`src/rtl/dvp_emu_pkg.sv`:
```
// Shared types and constants for the DVP camera emulator: FSM states, test
// pattern encodings and the RGB565 colour-bar table.
package dvp_emu_pkg;

  typedef enum logic [2:0] {
    IDLE,
    VSYNC,
    VBACK,
    ACTIVE,
    VFRONT
  } state_t;

  typedef enum logic [1:0] {
    PAT_RAMP,
    PAT_BARS,
    PAT_LINE,
    PAT_ZERO
  } pattern_t;

  localparam logic [15:0] COLOR_BARS [8] = '{
    16'hFFFF, 16'hFFE0, 16'h07FF, 16'h07E0,
    16'hF81F, 16'hF800, 16'h001F, 16'h0000
  };

  function automatic int line_tp(input int h_active, input int h_blank);
    return 2 * h_active + h_blank;
  endfunction

endpackage

```
`src/rtl/dvp_pattern_gen.sv`:
```
// Combinational test-pattern byte generator; the parent registers the result
// so no combinational path reaches a top-level output.
module dvp_pattern_gen
  import dvp_emu_pkg::*;
#(
  parameter int H_ACTIVE = 640,
  parameter int XW       = 10
) (
  input  pattern_t         pattern_i,
  input  logic [XW-1:0]    x_i,
  input  logic             phase_i,
  input  logic [7:0]       line_i,
  output logic [7:0]       data_o
);

  logic [XW:0]  hpos;
  logic [2:0]   bar;
  logic [15:0]  color;

  // Byte ramp is the raw horizontal counter; phase 0 selects the high byte.
  always_comb begin
    hpos   = {x_i, phase_i};
    bar    = 3'(int'(x_i) / (H_ACTIVE / 8));
    color  = COLOR_BARS[bar];
    data_o = 8'h00;
    case (pattern_i)
      PAT_RAMP: data_o = 8'(hpos);
      PAT_BARS: data_o = phase_i ? color[7:0] : color[15:8];
      PAT_LINE: data_o = line_i;
      default:  data_o = 8'h00;
    endcase
  end

endmodule

```
`src/rtl/dvp_cam_emulator.sv`:
```
// OV7670-style DVP source: divided pixel clock plus vsync/href/data framing,
// all advanced on the pclk falling edge so a receiver samples on the rise.
module dvp_cam_emulator
  import dvp_emu_pkg::*;
#(
  parameter int H_ACTIVE    = 640,
  parameter int H_BLANK     = 144,
  parameter int V_ACTIVE    = 480,
  parameter int VSYNC_LINES = 3,
  parameter int V_BACK      = 17,
  parameter int V_FRONT     = 10,
  parameter int PCLK_HALF   = 2
) (
  input  logic        clk_i,
  input  logic        rst_i,
  input  logic        enable_i,
  input  logic [1:0]  pattern_sel_i,
  output logic        pclk_o,
  output logic        vsync_o,
  output logic        href_o,
  output logic [7:0]  data_o,
  output logic        frame_done_o,
  output logic [15:0] frame_cnt_o
);

  localparam int LINE_TP = line_tp(H_ACTIVE, H_BLANK);
  localparam int HW      = $clog2(LINE_TP);
  localparam int V_MAX_A = (VSYNC_LINES > V_BACK) ? VSYNC_LINES : V_BACK;
  localparam int V_MAX_B = (V_ACTIVE > V_FRONT) ? V_ACTIVE : V_FRONT;
  localparam int V_MAX   = (V_MAX_A > V_MAX_B) ? V_MAX_A : V_MAX_B;
  localparam int VW      = (V_MAX > 1) ? $clog2(V_MAX) : 1;
  localparam int DW      = (PCLK_HALF > 1) ? $clog2(PCLK_HALF) : 1;
  localparam int XW      = $clog2(H_ACTIVE);

  logic [DW-1:0] div_q, div_d;
  logic          pclk_q, pclk_d;
  state_t        state_q, state_d;
  pattern_t      pattern_q, pattern_d;
  logic [HW-1:0] hcnt_q, hcnt_d;
  logic [VW-1:0] vcnt_q, vcnt_d;
  logic          vsync_q, vsync_d;
  logic          href_q, href_d;
  logic [7:0]    data_q, data_d;
  logic          frame_done_q, frame_done_d;
  logic [15:0]   frame_cnt_q, frame_cnt_d;

  logic          div_wrap;
  logic          fall;
  logic          line_end;
  logic          last_line;
  int            lines;
  logic [XW-1:0] pg_x;
  logic [7:0]    pg_line;
  logic [7:0]    pat_byte;

  // Pixel-clock divider and frame position; everything but the divider
  // moves only on a fall event.
  always_comb begin
    div_wrap     = (div_q == DW'(PCLK_HALF - 1));
    div_d        = div_wrap ? '0 : div_q + DW'(1);
    pclk_d       = div_wrap ? ~pclk_q : pclk_q;
    fall         = div_wrap & pclk_q;
    line_end     = (hcnt_q == HW'(LINE_TP - 1));
    case (state_q)
      VSYNC:   lines = VSYNC_LINES;
      VBACK:   lines = V_BACK;
      ACTIVE:  lines = V_ACTIVE;
      default: lines = V_FRONT;
    endcase
    last_line    = (vcnt_q == VW'(lines - 1));
    state_d      = state_q;
    pattern_d    = pattern_q;
    hcnt_d       = hcnt_q;
    vcnt_d       = vcnt_q;
    frame_done_d = 1'b0;
    frame_cnt_d  = frame_cnt_q;
    if (fall) begin
      if (state_q == IDLE) begin
        hcnt_d = '0;
        vcnt_d = '0;
        if (enable_i) begin
          state_d   = VSYNC;
          pattern_d = pattern_t'(pattern_sel_i);
        end
      end else begin
        hcnt_d = line_end ? '0 : hcnt_q + HW'(1);
        if (line_end) begin
          vcnt_d = last_line ? '0 : vcnt_q + VW'(1);
          if (last_line) begin
            case (state_q)
              VSYNC:  state_d = VBACK;
              VBACK:  state_d = ACTIVE;
              ACTIVE: state_d = VFRONT;
              default: begin
                frame_done_d = 1'b1;
                frame_cnt_d  = (frame_cnt_q == 16'hFFFF) ? 16'h0000 : frame_cnt_q + 16'd1;
                if (enable_i) begin
                  state_d   = VSYNC;
                  pattern_d = pattern_t'(pattern_sel_i);
                end else begin
                  state_d = IDLE;
                end
              end
            endcase
          end
        end
      end
    end
  end

  // Outputs are decoded from the next position so they register together
  // with the state on the pclk falling edge.
  always_comb begin
    pg_x    = XW'(hcnt_d >> 1);
    pg_line = 8'(vcnt_d);
    vsync_d = vsync_q;
    href_d  = href_q;
    data_d  = data_q;
    if (fall) begin
      vsync_d = (state_d == VSYNC);
      href_d  = (state_d == ACTIVE) && (hcnt_d < HW'(2 * H_ACTIVE));
      data_d  = href_d ? pat_byte : 8'h00;
    end
  end

  dvp_pattern_gen #(
    .H_ACTIVE (H_ACTIVE),
    .XW       (XW)
  ) u_pattern_gen (
    .pattern_i (pattern_d),
    .x_i       (pg_x),
    .phase_i   (hcnt_d[0]),
    .line_i    (pg_line),
    .data_o    (pat_byte)
  );

  always_ff @(posedge clk_i or posedge rst_i) begin
    if (rst_i) begin
      div_q        <= '0;
      pclk_q       <= 1'b0;
      state_q      <= IDLE;
      pattern_q    <= PAT_RAMP;
      hcnt_q       <= '0;
      vcnt_q       <= '0;
      vsync_q      <= 1'b0;
      href_q       <= 1'b0;
      data_q       <= 8'h00;
      frame_done_q <= 1'b0;
      frame_cnt_q  <= 16'h0000;
    end else begin
      div_q        <= div_d;
      pclk_q       <= pclk_d;
      state_q      <= state_d;
      pattern_q    <= pattern_d;
      hcnt_q       <= hcnt_d;
      vcnt_q       <= vcnt_d;
      vsync_q      <= vsync_d;
      href_q       <= href_d;
      data_q       <= data_d;
      frame_done_q <= frame_done_d;
      frame_cnt_q  <= frame_cnt_d;
    end
  end

  assign pclk_o       = pclk_q;
  assign vsync_o      = vsync_q;
  assign href_o       = href_q;
  assign data_o       = data_q;
  assign frame_done_o = frame_done_q;
  assign frame_cnt_o  = frame_cnt_q;

endmodule

```
`config.mk`:
```
export PLATFORM = asap7
export DESIGN_NAME = dvp_cam_emulator
export DESIGN_NICKNAME = d
export VERILOG_FILES = /design/src/rtl/dvp_emu_pkg.sv /design/src/rtl/dvp_pattern_gen.sv /design/src/rtl/dvp_cam_emulator.sv
export SDC_FILE = /design/constraint.sdc
export NUM_CORES = 1
export LEC_CHECK = 0
export ABC_AREA = 1
export BUFFER_PORTS_ARGS = -buffer_cell BUFx2_ASAP7_75t_R
export CORE_MARGIN = 1.5
export CORE_UTILIZATION = 40
export CORNER = BC
export DETAILED_ROUTE_END_ITERATION = 8
export PLACE_DENSITY = 0.69
export SYNTH_ARGS = -nofsm -noshare
export SYNTH_HDL_FRONTEND = slang
export SYNTH_HIERARCHICAL = 1
export SYNTH_MINIMUM_KEEP_SIZE = 0
export SYNTH_SLANG_ARGS = --single-unit
```
`constraint.sdc`:
```
# times in ps, capacitances in fF
create_clock -name clk_i -period 650 [get_ports clk_i]
set_input_delay 65 -clock clk_i [delete_from_list [all_inputs] [get_ports clk_i]]
set_output_delay 65 -clock clk_i [all_outputs]
set_load 5 [all_outputs]
```
=== Word-level counts from Yosys, hierarchy flattened ===
Memory sizes are Yosys's and may differ from the RTL's.
Cells that the tools add are included.

* Divide/modulo/power cells: 1
* Multiplexer cells: 33
* Magnitude comparators: 2
* Equality and inequality tests: 10
* Add/subtract/negate cells: 5
* Bitwise logic cells: 5
* Reductions and logical operators: 7

{| class="wikitable"
|+ Operators with widths
! cell !! number
|-
| $mux 16 || 3
|-
| $mux 11 || 3
|-
| $div 11x8->32 const B || 1
|-
| $mux 9 || 3
|-
| $pmux 9 s3 || 1
|-
| $mux 8 || 3
|-
| $pmux 8 s3 || 1
|-
| $add 16x1->16 const B || 1
|-
| $eq 16x16->1 const B || 1
|-
| $mux 3 || 5
|-
| $mux 2 || 6
|-
| $add 11x1->11 const B || 1
|-
| $eq 11x11->1 const B || 1
|-
| $lt 11x11->1 const B || 1
|-
| $add 9x1->9 const B || 1
|-
| $eq 3x2->1 const B || 3
|-
| $eq 9x9->1 || 1
|-
| $pmux 3 s3 || 1
|-
| $sub 9x2->9 const B || 1
|-
| $mux 1 || 7
|-
| $eq 3x1->1 const B || 2
|-
| $reduce_and 5->1 || 1
|-
| $ge 4x4->1 const B || 1
|-
| $not 3->4 || 1
|-
| other kinds (11) || 13
|}

* Bits in read-only memories: 128
* Output and inout bits: 28
* Bits in registers: 54
* Memories: 1
* Word-level logic and storage cells: 76

{| class="wikitable"
|+ Memories
! name !! depth !! bits a word !! rd ports !! clocked after memory_dff !! wr ports !! RTL line !! source
|-
| (name not given) || 8 || 16 || 1 || 0 || 0 || dvp_pattern_gen.sv:24 || <nowiki>color = COLOR_BARS[bar];</nowiki>
|}

=== Depth between registers and ports, before layout ===
Gate-level depths: netlist of run 1.

* Word-level depth: 12
* Mapped depth: 21
* Depth with buffers taken out: 20

=== By module ===
Netlist of run 1, hierarchy kept.

{| class="wikitable"
|+ Modules (own cells, without submodules)
! module !! area an instance (um^2) !! instances !! cells an instance
|-
| dvp_cam_emulator || 52.371 || 1 || 391
|-
| dvp_pattern_gen || 7.625 || 1 || 79
|}

=== Worst setup path after synthesis of run 1 ===
No wires, ideal clock.

* Path kind: register to register
* Start: register hcnt_q[9]
* End: register data_q[0] (netlist: data_o[0])
* Data arrival time: 329.9 ps
* Library setup time: 15.3 ps
* Period minus slack after synthesis: 345.2 ps
* Cell stages (with the launch flop): 21
* Slack: 304.8 ps
* Cells stage by stage: DFFASRHQNx1 INVx1 NOR2x1 NAND2x1 NOR2x1 AND2x2 OAI21x1 OAI21x1 INVx1 INVx2 OA21x2 BUFx6f AOI21x1 NOR2x1 OAI21x1 NAND2x1 AOI21x1 AOI21x1 OAI21x1 INVx1 OAI21x1

* Word-level cells in the longest chain between the ends: 12
* Elaborated cells between the ends (all ways): 28
* Those cells by class: add/sub: 1; div: 1; order compare: 1; eq/ne: 4; mux: 17; bitwise: 1; reduce/logical: 2; memory: 1

{| class="wikitable"
|+ RTL lines
! what !! RTL line !! source
|-
| start, declared || dvp_cam_emulator.sv:39 || <nowiki>logic [HW-1:0] hcnt_q, hcnt_d;</nowiki>
|-
| start signal, assigned || dvp_cam_emulator.sv:155 || <nowiki>hcnt_q <= hcnt_d;</nowiki>
|-
| $add 11x1->11 / $eq 11x11->1 (equally long branches) || dvp_cam_emulator.sv:86, dvp_cam_emulator.sv:63 ||
|-
| $mux 11 * || dvp_cam_emulator.sv:86 || <nowiki>hcnt_d = line_end ? '0 : hcnt_q + HW'(1);</nowiki>
|-
| $mux 11 * || dvp_cam_emulator.sv:78 || <nowiki>if (state_q == IDLE) begin</nowiki>
|-
| $mux 11 * || dvp_cam_emulator.sv:77 || <nowiki>if (fall) begin</nowiki>
|-
| via hcnt_d[10] || dvp_cam_emulator.sv:39 ||
|-
| $div 11x8->32 * || dvp_pattern_gen.sv:23 || <nowiki>bar = 3'(int'(x_i) / (H_ACTIVE / 8));</nowiki>
|-
| $not 3->4 (implied by the code) * || dvp_pattern_gen.sv:24 ||
|-
| $mem_v2 8x16 * || -- ||
|-
| $mux 16 (implied by the code) * (2 in a row) || dvp_pattern_gen.sv:24 ||
|-
| $mux 8 * || dvp_pattern_gen.sv:28 || <nowiki>PAT_BARS: data_o = phase_i ? color[7:0] : color[15:8];</nowiki>
|-
| $pmux 8 s3 * || dvp_pattern_gen.sv:26 || <nowiki>case (pattern_i)</nowiki>
|-
| via pat_byte[0] || dvp_cam_emulator.sv:54 || <nowiki>logic [7:0] pat_byte;</nowiki>
|-
| $mux 8 * || dvp_cam_emulator.sv:122 || <nowiki>data_d = href_d ? pat_byte : 8'h00;</nowiki>
|-
| end signal, assigned || dvp_cam_emulator.sv:159 || <nowiki>data_q <= data_d;</nowiki>
|-
| end, declared || dvp_cam_emulator.sv:43 || <nowiki>logic [7:0] data_q, data_d;</nowiki>
|}

Mark *: on every way through the listed nets, which the timed path passes. The rest lies on a longest branch. The select of a mux whose other input is x is not followed.
A chain may end at the register's enable or synchronous reset.

=== Final worst setup path of run 1 ===
* Start: register pclk_q (netlist: pclk_o)
* End: register data_q[1] (netlist: data_o[1])

* Word-level cells in the longest chain between the ends: 10
* Elaborated cells between the ends (all ways): 19
* Those cells by class: div: 1; order compare: 1; eq/ne: 3; mux: 9; bitwise: 2; reduce/logical: 2; memory: 1

{| class="wikitable"
|+ RTL lines
! what !! RTL line !! source
|-
| start, declared || dvp_cam_emulator.sv:36 || <nowiki>logic pclk_q, pclk_d;</nowiki>
|-
| start signal, assigned || dvp_cam_emulator.sv:152 || <nowiki>pclk_q <= pclk_d;</nowiki>
|-
| $and 1x1->1 || dvp_cam_emulator.sv:62 || <nowiki>fall = div_wrap & pclk_q;</nowiki>
|-
| $mux 11 || dvp_cam_emulator.sv:77 ||
|-
| via hcnt_d[8] || dvp_cam_emulator.sv:39 ||
|-
| $div 11x8->32 || dvp_pattern_gen.sv:23 ||
|-
| $not 3->4 (implied by the code) || dvp_pattern_gen.sv:24 ||
|-
| $mem_v2 8x16 || -- ||
|-
| $mux 16 (implied by the code) (2 in a row) || dvp_pattern_gen.sv:24 ||
|-
| $mux 8 || dvp_pattern_gen.sv:28 ||
|-
| $pmux 8 s3 || dvp_pattern_gen.sv:26 ||
|-
| via pat_byte[1] || dvp_cam_emulator.sv:54 ||
|-
| $mux 8 || dvp_cam_emulator.sv:122 ||
|}

The timed path passes the listed nets, and every way through them passes these cells. The select of a mux whose other input is x is not followed.

==> results of run 1 <==
-- layer usage --
metal | part of all wire (%) | GRT usage (%) | routed length, um | vias to the layer above
M1 | - | - | - | 1602
M2 | 40 | 14.07 | 444 | 2298
M3 | 51 | 12.39 | 571 | 207
M4 | 6.6 | 1.043 | 73 | 30
M5 | 2.1 | 1.294 | 23 | 0
M6 | 0 | 0 | 0 | 0
M7 | 0 | 0 | 0 | -
-- logic make-up after synthesis --
family	share of synthesized area [%]
AND/OR/NAND/NOR	30.77
AO/OA/AOI/OAI	20.00
XOR/XNOR	4.812
flip-flops	34.12
buffers and inverters	10.23
other	0.07290
-- sequential cells by signal (all words and copies together), names as in the netlist, 2 cells and up --
register / count
frame_cnt_o: 16
hcnt_q: 11
vcnt_q: 9
data_o: 8
state_q: 3
pattern_q: 2
-- critical path, stage by stage (launching register included) --
cell         delay, ps
DFFASRHQNx1         57
NOR2x2              44
INVx1               70
OAI21x1             26
NOR2x1              30
AOI21x1             22
OAI21x1             20
AOI21x1             22
NOR2x1              18
OAI21x1             14
NAND2x1              8
AOI21x1             14
AOI21x1             17
OAI21x1             11
INVx1               10
OAI21x1              9
-- cell usage after synthesis --
master / n
AND2x2: 11
AND2x4: 3
AND3x1: 26
AND4x1: 3
AO21x1: 11
AO221x1: 1
AO22x1: 1
AO32x1: 8
AOI211x1: 2
AOI21x1: 21
AOI221x1: 1
AOI22x1: 1
BUFx12f: 2
BUFx2: 5
BUFx4f: 1
BUFx6f: 1
DFFASRHQNx1: 54
INVx1: 100
INVx11: 1
INVx2: 3
INVx3: 2
INVx5: 1
NAND2x1: 61
NAND2x2: 3
NAND3x1: 13
NAND3x2: 2
NOR2x1: 39
NOR2x2: 7
NOR3x1: 5
NOR3x2: 1
OA211x2: 2
OA21x2: 8
OA22x2: 8
OAI21x1: 37
OAI22x1: 1
OR2x2: 1
OR4x1: 3
OR5x1: 1
TIEHIx1: 1
XOR2x2: 18
-- where the power goes --
group	internal [uW]	leakage, uW	switching (uW)
Sequential	82.6	0.00551	7.87
Combinational	33.5	0.0287	61.6
Clock	22.4	0.000605	44.6
-- worst paths after layout --
kind	startpoint	end	slack (ps)	depth (start not counted)
setup / recovery	pclk_o$_DFFE_PP0P_	data_o[1]$_DFFE_PP0P_	241	15
hold / removal	pattern_sel_i[1]	pattern_q[1]$_DFF_PP0_	34	2
setup reg to reg	pclk_o$_DFFE_PP0P_	data_o[1]$_DFFE_PP0P_	241	15
hold reg to reg	href_o$_DFFE_PP0P_	href_o$_DFFE_PP0P_	39	1
max in group asynchronous	rst_i	frame_cnt_o[6]$_DFFE_PP0P_	568	3
min in group asynchronous	rst_i	frame_cnt_o[13]$_DFFE_PP0P_	46	3
-- area by class of cell --
cell class,instances,area [um^2],area share [%]
Tie cell,54,2.362,3.517
Inverter,107,4.986,7.425
Multi-Input combinational cell,299,33.34,49.65
Clock buffer,5,0.5103,0.7599
Timing Repair Buffer,33,2.420,3.604
Tap cell,88,2.566,3.821
Sequential cell,54,20.47,30.48
Clock inverter,3,0.4957,0.7382
-- stage by stage --
step / instance area [um^2] / cells
2_1_floorplan: 62.31 / 523
3_3_place_gp: 66.15 / 635
5_1_grt: 67.16 / 643
3_5_place_dp: 66.15 / 635
4_1_cts: 67.16 / 643
6_report: 67.16 / 643
==> run metrics, run 1 <==
Synth Cell Area=60.00 um^2; commonest cells after routing, fill and taps aside=INVx1 (100), NAND2x1 (61), DFFASRHQNx1 (54), TIEHIx1 (54), NOR2x1 (39); syn_area_per_cell=0.1277 um^2; fin. max-slew vios=0; Die Width=15.25 um; top cell type's share of synthesized area=34.12%; antenna-violating nets left=0; commonest non-fill, non-tap cell in the layout=INVx1; nets=559; total power=252.6 uW; cells after synthesis=470; Place WS=243.3 ps; dpl hpwl=914.4 um; CTS root buf=BUFx4; WP data required=684 ps; area of the die=232.5 um^2; Worst Path Arrival=443 ps; starting density of the core=41.38%; hold_ws=33.84 ps; critical path type=flop to flop; peak supply drop=1.543 mV; TNS Setup=0 ps; HP Class=input pin to flop; RSZ-0062 raised after global routing=no; max_cap viols=0; port bufs=32; Die H=15.25 um; total of warnings raised by yosys=33; Synth cell types=40; min Tclk post-route=408.7 ps; Worst setup SP type=flop; vias in the first global route=3827; fin util=46.32%; critical path fanouts, max=20; cts bufs inserted=5; cts repair resizes=0; Routed WL per cell=1.731 um; vias per inst=6.434; Max Freq=2.447 GHz; worst slew pin tran=131.6 ps; Power Dens Cells=3761 nW/um^2; Fill cells=732; CTS tree=built; synthesis-to-finish area growth=11.93%; TritonRoute pass-1 iters=3; Synth area leaders=DFFASRHQNx1 (34%), NAND2x1 (8.9%), INVx1 (7.3%), OAI21x1 (7.2%), NOR2x1 (5.7%); diode count=0; register area share after synthesis=34.12%; total core area=145.0 um^2; P_leak=0.03479 uW; Synth area leader=DFFASRHQNx1; Hold Violations, Final=0; Clock Latency Late Sink=46 ps; Post-CTS Setup Inserts=0; GP Congestion=0.5325; Slew headroom=58.86%; Hold-fix buffers, CTS=0; final setup margin=241.3 ps; #FFs+latches synth=54; Reg clk slew, reported paths=24 ps; Crit. End Element=flop; final WL=1113 um; Setup-failing EPs final=0; H-tree depth=2; worst-case clock buffer depth=2; gr usage total=5.973%; via count=4137; io pins=33; sinks on the clock net=54; FP Rows=44; Post-route DRC=0; layout cell share with drive strength beyond 1=20.18%; global-route wire length before repair=1820 um; worst clock skew=3.410 ps; largest net degree at the start of global routing=55; DR iter-0 viols=70; Final period util=62.88%; status=complete, no violations; total global routing overflow=0
No activity file was read; power rests on OpenSTA's default activity.
==> inputs of run 2 (changes only) <==
--- a/config.mk
+++ b/config.mk
@@ -11,7 +11,7 @@
 export CORE_UTILIZATION = 40
 export CORNER = BC
 export DETAILED_ROUTE_END_ITERATION = 8
-export PLACE_DENSITY = 0.69
+export PLACE_DENSITY = 0.71
 export SYNTH_ARGS = -nofsm -noshare
 export SYNTH_HDL_FRONTEND = slang
 export SYNTH_HIERARCHICAL = 1
==> constraint.sdc (replaced) <==
# times in ps, capacitances in fF
create_clock -name clk_i -period 365 [get_ports clk_i]
set_input_delay 36.5 -clock clk_i [delete_from_list [all_inputs] [get_ports clk_i]]
set_output_delay 36.5 -clock clk_i [all_outputs]
set_load 5 [all_outputs]
==> run metrics, run 2 (same netlist as run 1, synthesis figures left out) <==
status=complete, no violations; area of the die=232.5 um^2; CTS tree=built; H-tree depth=2; Power Dens Cells=6820 nW/um^2; peak supply drop=2.515 mV; CTS root buf=BUFx4; sinks on the clock net=54; DP Cell Count=646; via count=4262; r2r endpoint=data_o[2]$_DFFE_PP0P_; antenna-violating nets left=0; gr usage total=6.297%; largest net degree at the start of global routing=49; synthesis-to-finish area growth=14.51%; Clock Latency Late Sink=46 ps; critical path type=flop to flop; TritonRoute pass-1 iters=4; Setup-failing EPs final=0; Reg clk slew, reported paths=24 ps; FF+latch area=20.47 um^2; starting density of the core=41.38%; worst-case clock buffer depth=2; Hold Path End=pattern_q[1]$_DFF_PP0_; Die Width=15.25 um; cts bufs inserted=5; Routed WL per cell=1.782 um; commonest non-fill, non-tap cell in the layout=INVx1; FF-to-FF Start=pclk_o$_DFFE_PP0P_; DR iter-0 viols=98; global-route wire length before repair=1878 um; Post-Layout Cell Count=661; diode count=0; hold_sp=pattern_sel_i[1]; Final period util=96.71%; RSZ-0062 raised after global routing=no; HP Class=input pin to flop; GP Congestion=0.5394; Fill cells=763; P_leak=0.03749 uW; fin. max-slew vios=0; worst clock skew=3.691 ps; Max Freq=2.833 GHz; Crit. End Element=flop; nets=577; total global routing overflow=0; Die H=15.25 um; min Tclk post-route=353.0 ps; Hold Violations, Final=0; layout cell share with drive strength beyond 1=22.86%; R2R depth=17; commonest cells after routing, fill and taps aside=INVx1 (99), NAND2x1 (61), DFFASRHQNx1 (54), TIEHIx1 (54), NOR2x1 (39); io pins=33; FP Rows=44; max_cap viols=0; vias per inst=6.448; WP data required=397 ps; Post-route DRC=0; vias in the first global route=3895; critical path fanouts, max=6; port bufs=32; final WL=1178 um; dpl hpwl=947.4 um; worst slew pin tran=133.3 ps; Multi-input gate area=33.34 um^2; TNS Setup=0 ps; Worst Path Arrival=385 ps; hold_ws=6.416 ps; total core area=145.0 um^2; max reg flops=16; R2R Setup Slk=12 ps; hold path depth=2; total power=468.5 uW; Worst setup SP type=flop; Slew headroom=58.34%
-- run 2: worst max-delay path: stages, from the launching register on --
cell and delay [ps]:
DFFASRHQNx1 55, NOR2x2 20, AND2x2 23, AND3x1 31, INVx1 12, OA21x2 18, OA21x2 19, INVx2 16
OAI21x1 21, AOI21x1 19, NOR2x1 16, OAI21x1 13, NAND2x1 8, AOI21x1 14, AOI21x1 17, OAI21x1 11
INVx1 9, OAI21x1 10
-- run 2: per-stage QoR --
step                utilization [%]  instance area (um^2)  setup slack [ps]
floorplan                         -                 62.31             19.82
global placement              46.33                 67.17             14.93
detailed placement            46.33                 67.17             10.81
CTS                           47.01                 68.16             7.452
global route                  47.39                 68.70            0.4262
finish                        47.39                 68.70             12.02
-- run 2: cell type report --
| type | instances | area share (%) |
|---|---|---|
| clock buffer | 6 | 1.082 |
| multi-input combinational | 299 | 48.54 |
| tie | 54 | 3.438 |
| timing repair buffer | 51 | 5.879 |
| sequential | 54 | 29.80 |
| tap | 88 | 3.735 |
| clock inverter | 2 | 0.2547 |
| inverter | 107 | 7.279 |
-- run 2: metal layers --
layer	vias to the layer above	wire length (um)	track usage (%)
M4	29	70	0.9749
M3	193	629	13.63
M5	0	20	1.258
M7	-	0	0
M2	2401	458	14.38
M1	1639	-	-
M6	0	0	0
-- run 2: power breakdown --
group          total, uW  switching (uW)  internal (uW)
sequential           160            12.8            147
clock                134            78.1           55.6
combinational        175             112           63.0
total                469             203            266
-- run 2: what timing repair did --
action                     CTS  global route
hold buffers                 1             0
setup endpoints to repair    0             8
hold endpoints to repair     6             0
setup buffers                0             6
gates resized for setup      0             1
-- run 2: how the worst max path moves through the flow --
stage | from | to | slack (ps) | cells past startpoint
floorplan | hcnt_q[9]$_DFF_PP0_ | data_o[0]$_DFFE_PP0P_ | 20 | 20
global placement | pclk_o$_DFFE_PP0P_ | data_o[2]$_DFFE_PP0P_ | 15 | 17
detailed placement | hcnt_q[4]$_DFF_PP0_ | data_o[0]$_DFFE_PP0P_ | 11 | 19
CTS | hcnt_q[4]$_DFF_PP0_ | data_o[2]$_DFFE_PP0P_ | 7 | 19
global route | pclk_o$_DFFE_PP0P_ | data_o[2]$_DFFE_PP0P_ | 0.4 | 17
finish | pclk_o$_DFFE_PP0P_ | data_o[2]$_DFFE_PP0P_ | 12 | 17
==> inputs of run 3 (changes only) <==
--- a/config.mk
+++ b/config.mk
@@ -11,6 +11,7 @@
 export CORE_UTILIZATION = 40
 export CORNER = BC
 export DETAILED_ROUTE_END_ITERATION = 8
+export HOLD_SLACK_MARGIN = 10.0
 export PLACE_DENSITY = 0.71
 export SYNTH_ARGS = -nofsm -noshare
 export SYNTH_HDL_FRONTEND = slang
==> run metrics, run 3 (same netlist as run 1, synthesis figures left out) <==
DR iter-0 viols=134; vias in the first global route=3912; peak supply drop=2.526 mV; largest net degree at the start of global routing=49; global-route wire length before repair=1884 um; min Tclk post-route=353.1 ps; starting density of the core=41.38%; Setup-failing EPs final=0; Routed WL per cell=1.776 um; sinks on the clock net=54; RSZ-0062 raised after global routing=no; highest routed layer=M5; Hold Violations, Final=0; Die H=15.25 um; critical path fanouts, max=6; Crit. End Element=flop; sequential power share=34.0%; FP Rows=44; dpl hpwl=947.4 um; Hold Path End=pattern_q[1]$_DFF_PP0_; cts bufs inserted=5; hold_sp=pattern_sel_i[1]; Worst setup SP type=flop; antenna-violating nets left=0; R2R depth=17; M2 WL=453 um; final setup margin=11.94 ps; wire length on M3=630 um; FF+latch area=20.47 um^2; total global routing overflow=0; CTS tree=built; P_leak=0.03763 uW; WP data required=398 ps; GP Congestion=0.5394; total core area=145.0 um^2; io pins=33; Power Internal=266.1 uW; total power=469.4 uW; TNS Setup=0 ps; combinational share of power=37.4%; FF-to-FF Start=pclk_o$_DFFE_PP0P_; TritonRoute pass-1 iters=4; area of the die=232.5 um^2; Clock power frac=28.6%; commonest cells after routing, fill and taps aside=INVx1 (99), NAND2x1 (61), DFFASRHQNx1 (54), TIEHIx1 (54), NOR2x1 (39); R2R Setup Slk=12 ps; Final period util=96.73%; Power Dens Cells=6811 nW/um^2; layout cell share with drive strength beyond 1=23.26%; H-tree depth=2; CTS root buf=BUFx4; worst slew pin tran=133.6 ps; hold_ws=18.07 ps; Worst Path Arrival=386 ps; final WL=1179 um; worst-case clock buffer depth=2; diode count=0; status=complete, no violations; DR WL M4=75 um; port bufs=32; gr usage total=6.315%; Max Freq=2.832 GHz; critical path type=flop to flop; worst clock skew=3.531 ps; max reg flops=16; DP Cell Count=646; HP Class=input pin to flop; hold path depth=3; Clock Latency Late Sink=46 ps; commonest non-fill, non-tap cell in the layout=INVx1; Slew headroom=58.24%; r2r endpoint=data_o[2]$_DFFE_PP0P_; Die Width=15.25 um; vias per inst=6.444; Net Sw Frac=43.29%; Fill cells=766; fin. max-slew vios=0; Reg clk slew, reported paths=24 ps; Place WS=10.81 ps; Post-route DRC=0; Post-Layout Cell Count=664; synthesis-to-finish area growth=14.87%; via count=4279; max_cap viols=0; P_sw=203.2 uW; nets=580; Multi-input gate area=33.34 um^2
## run 3: cell count changes in the layout (fill, tap and decap cells not counted), sizes merged
cell	delta
BUF	+3
## run 3: critical path, stage by stage (launching register included)
cell and delay [ps]:
DFFASRHQNx1 55, NOR2x2 20, AND2x2 23, AND3x1 31, INVx1 12, OA21x2 18, OA21x2 19, INVx2 16
OAI21x1 21, AOI21x1 19, NOR2x1 16, OAI21x1 13, NAND2x1 8, AOI21x1 14, AOI21x1 17, OAI21x1 11
INVx1 9, OAI21x1 10
## run 3: worst max path at each step
stage	from	to	cells after the start
2_1_floorplan	hcnt_q[9]$_DFF_PP0_	data_o[0]$_DFFE_PP0P_	20
3_3_place_gp	pclk_o$_DFFE_PP0P_	data_o[2]$_DFFE_PP0P_	17
3_5_place_dp	hcnt_q[4]$_DFF_PP0_	data_o[0]$_DFFE_PP0P_	19
4_1_cts	hcnt_q[4]$_DFF_PP0_	data_o[2]$_DFFE_PP0P_	19
5_1_grt	pclk_o$_DFFE_PP0P_	data_o[2]$_DFFE_PP0P_	17
6_report	pclk_o$_DFFE_PP0P_	data_o[2]$_DFFE_PP0P_	17
## run 3: timing repair
item | in CTS | in global routing
hold endpoints to repair | 8 | 0
hold buffers | 4 | 0
setup buffers | 0 | 6
resized for setup | 0 | 1
setup endpoints to repair | 0 | 8
## run 3: area by class of cell
cell class / instances / area share (%)
clock buffers: 6 / 1.079
clock inverters: 2 / 0.2539
inverters: 107 / 7.256
multi-input cells: 299 / 48.38
flip-flops and latches: 54 / 29.70
well taps: 88 / 3.723
tie cells: 54 / 3.427
repair buffers: 54 / 6.177
## run 3: power groups by stage
stage          sequential, uW  combinational (uW)  clock [uW]
3_3_place_gp              164                 171           0
2_1_floorplan             160                 160           0
4_1_cts                   160                 174         135
3_5_place_dp              164                 173           0
5_1_grt                   160                 184         141
6_report                  160                 176         134
## run 3: layer usage
metal	GRT usage [%]	vias up
M1	-	1645
M2	14.42	2389
M3	13.68	216
M4	0.9749	29
M5	1.258	0
M6	0	0
M7	0	-
## run 3: through the flow
step           utilization [%]  area, um^2
5_1_grt                  47.54       68.92
3_5_place_dp             46.33       67.17
2_1_floorplan                -       62.31
6_report                 47.54       68.92
3_3_place_gp             46.33       67.17
4_1_cts                  47.16       68.38
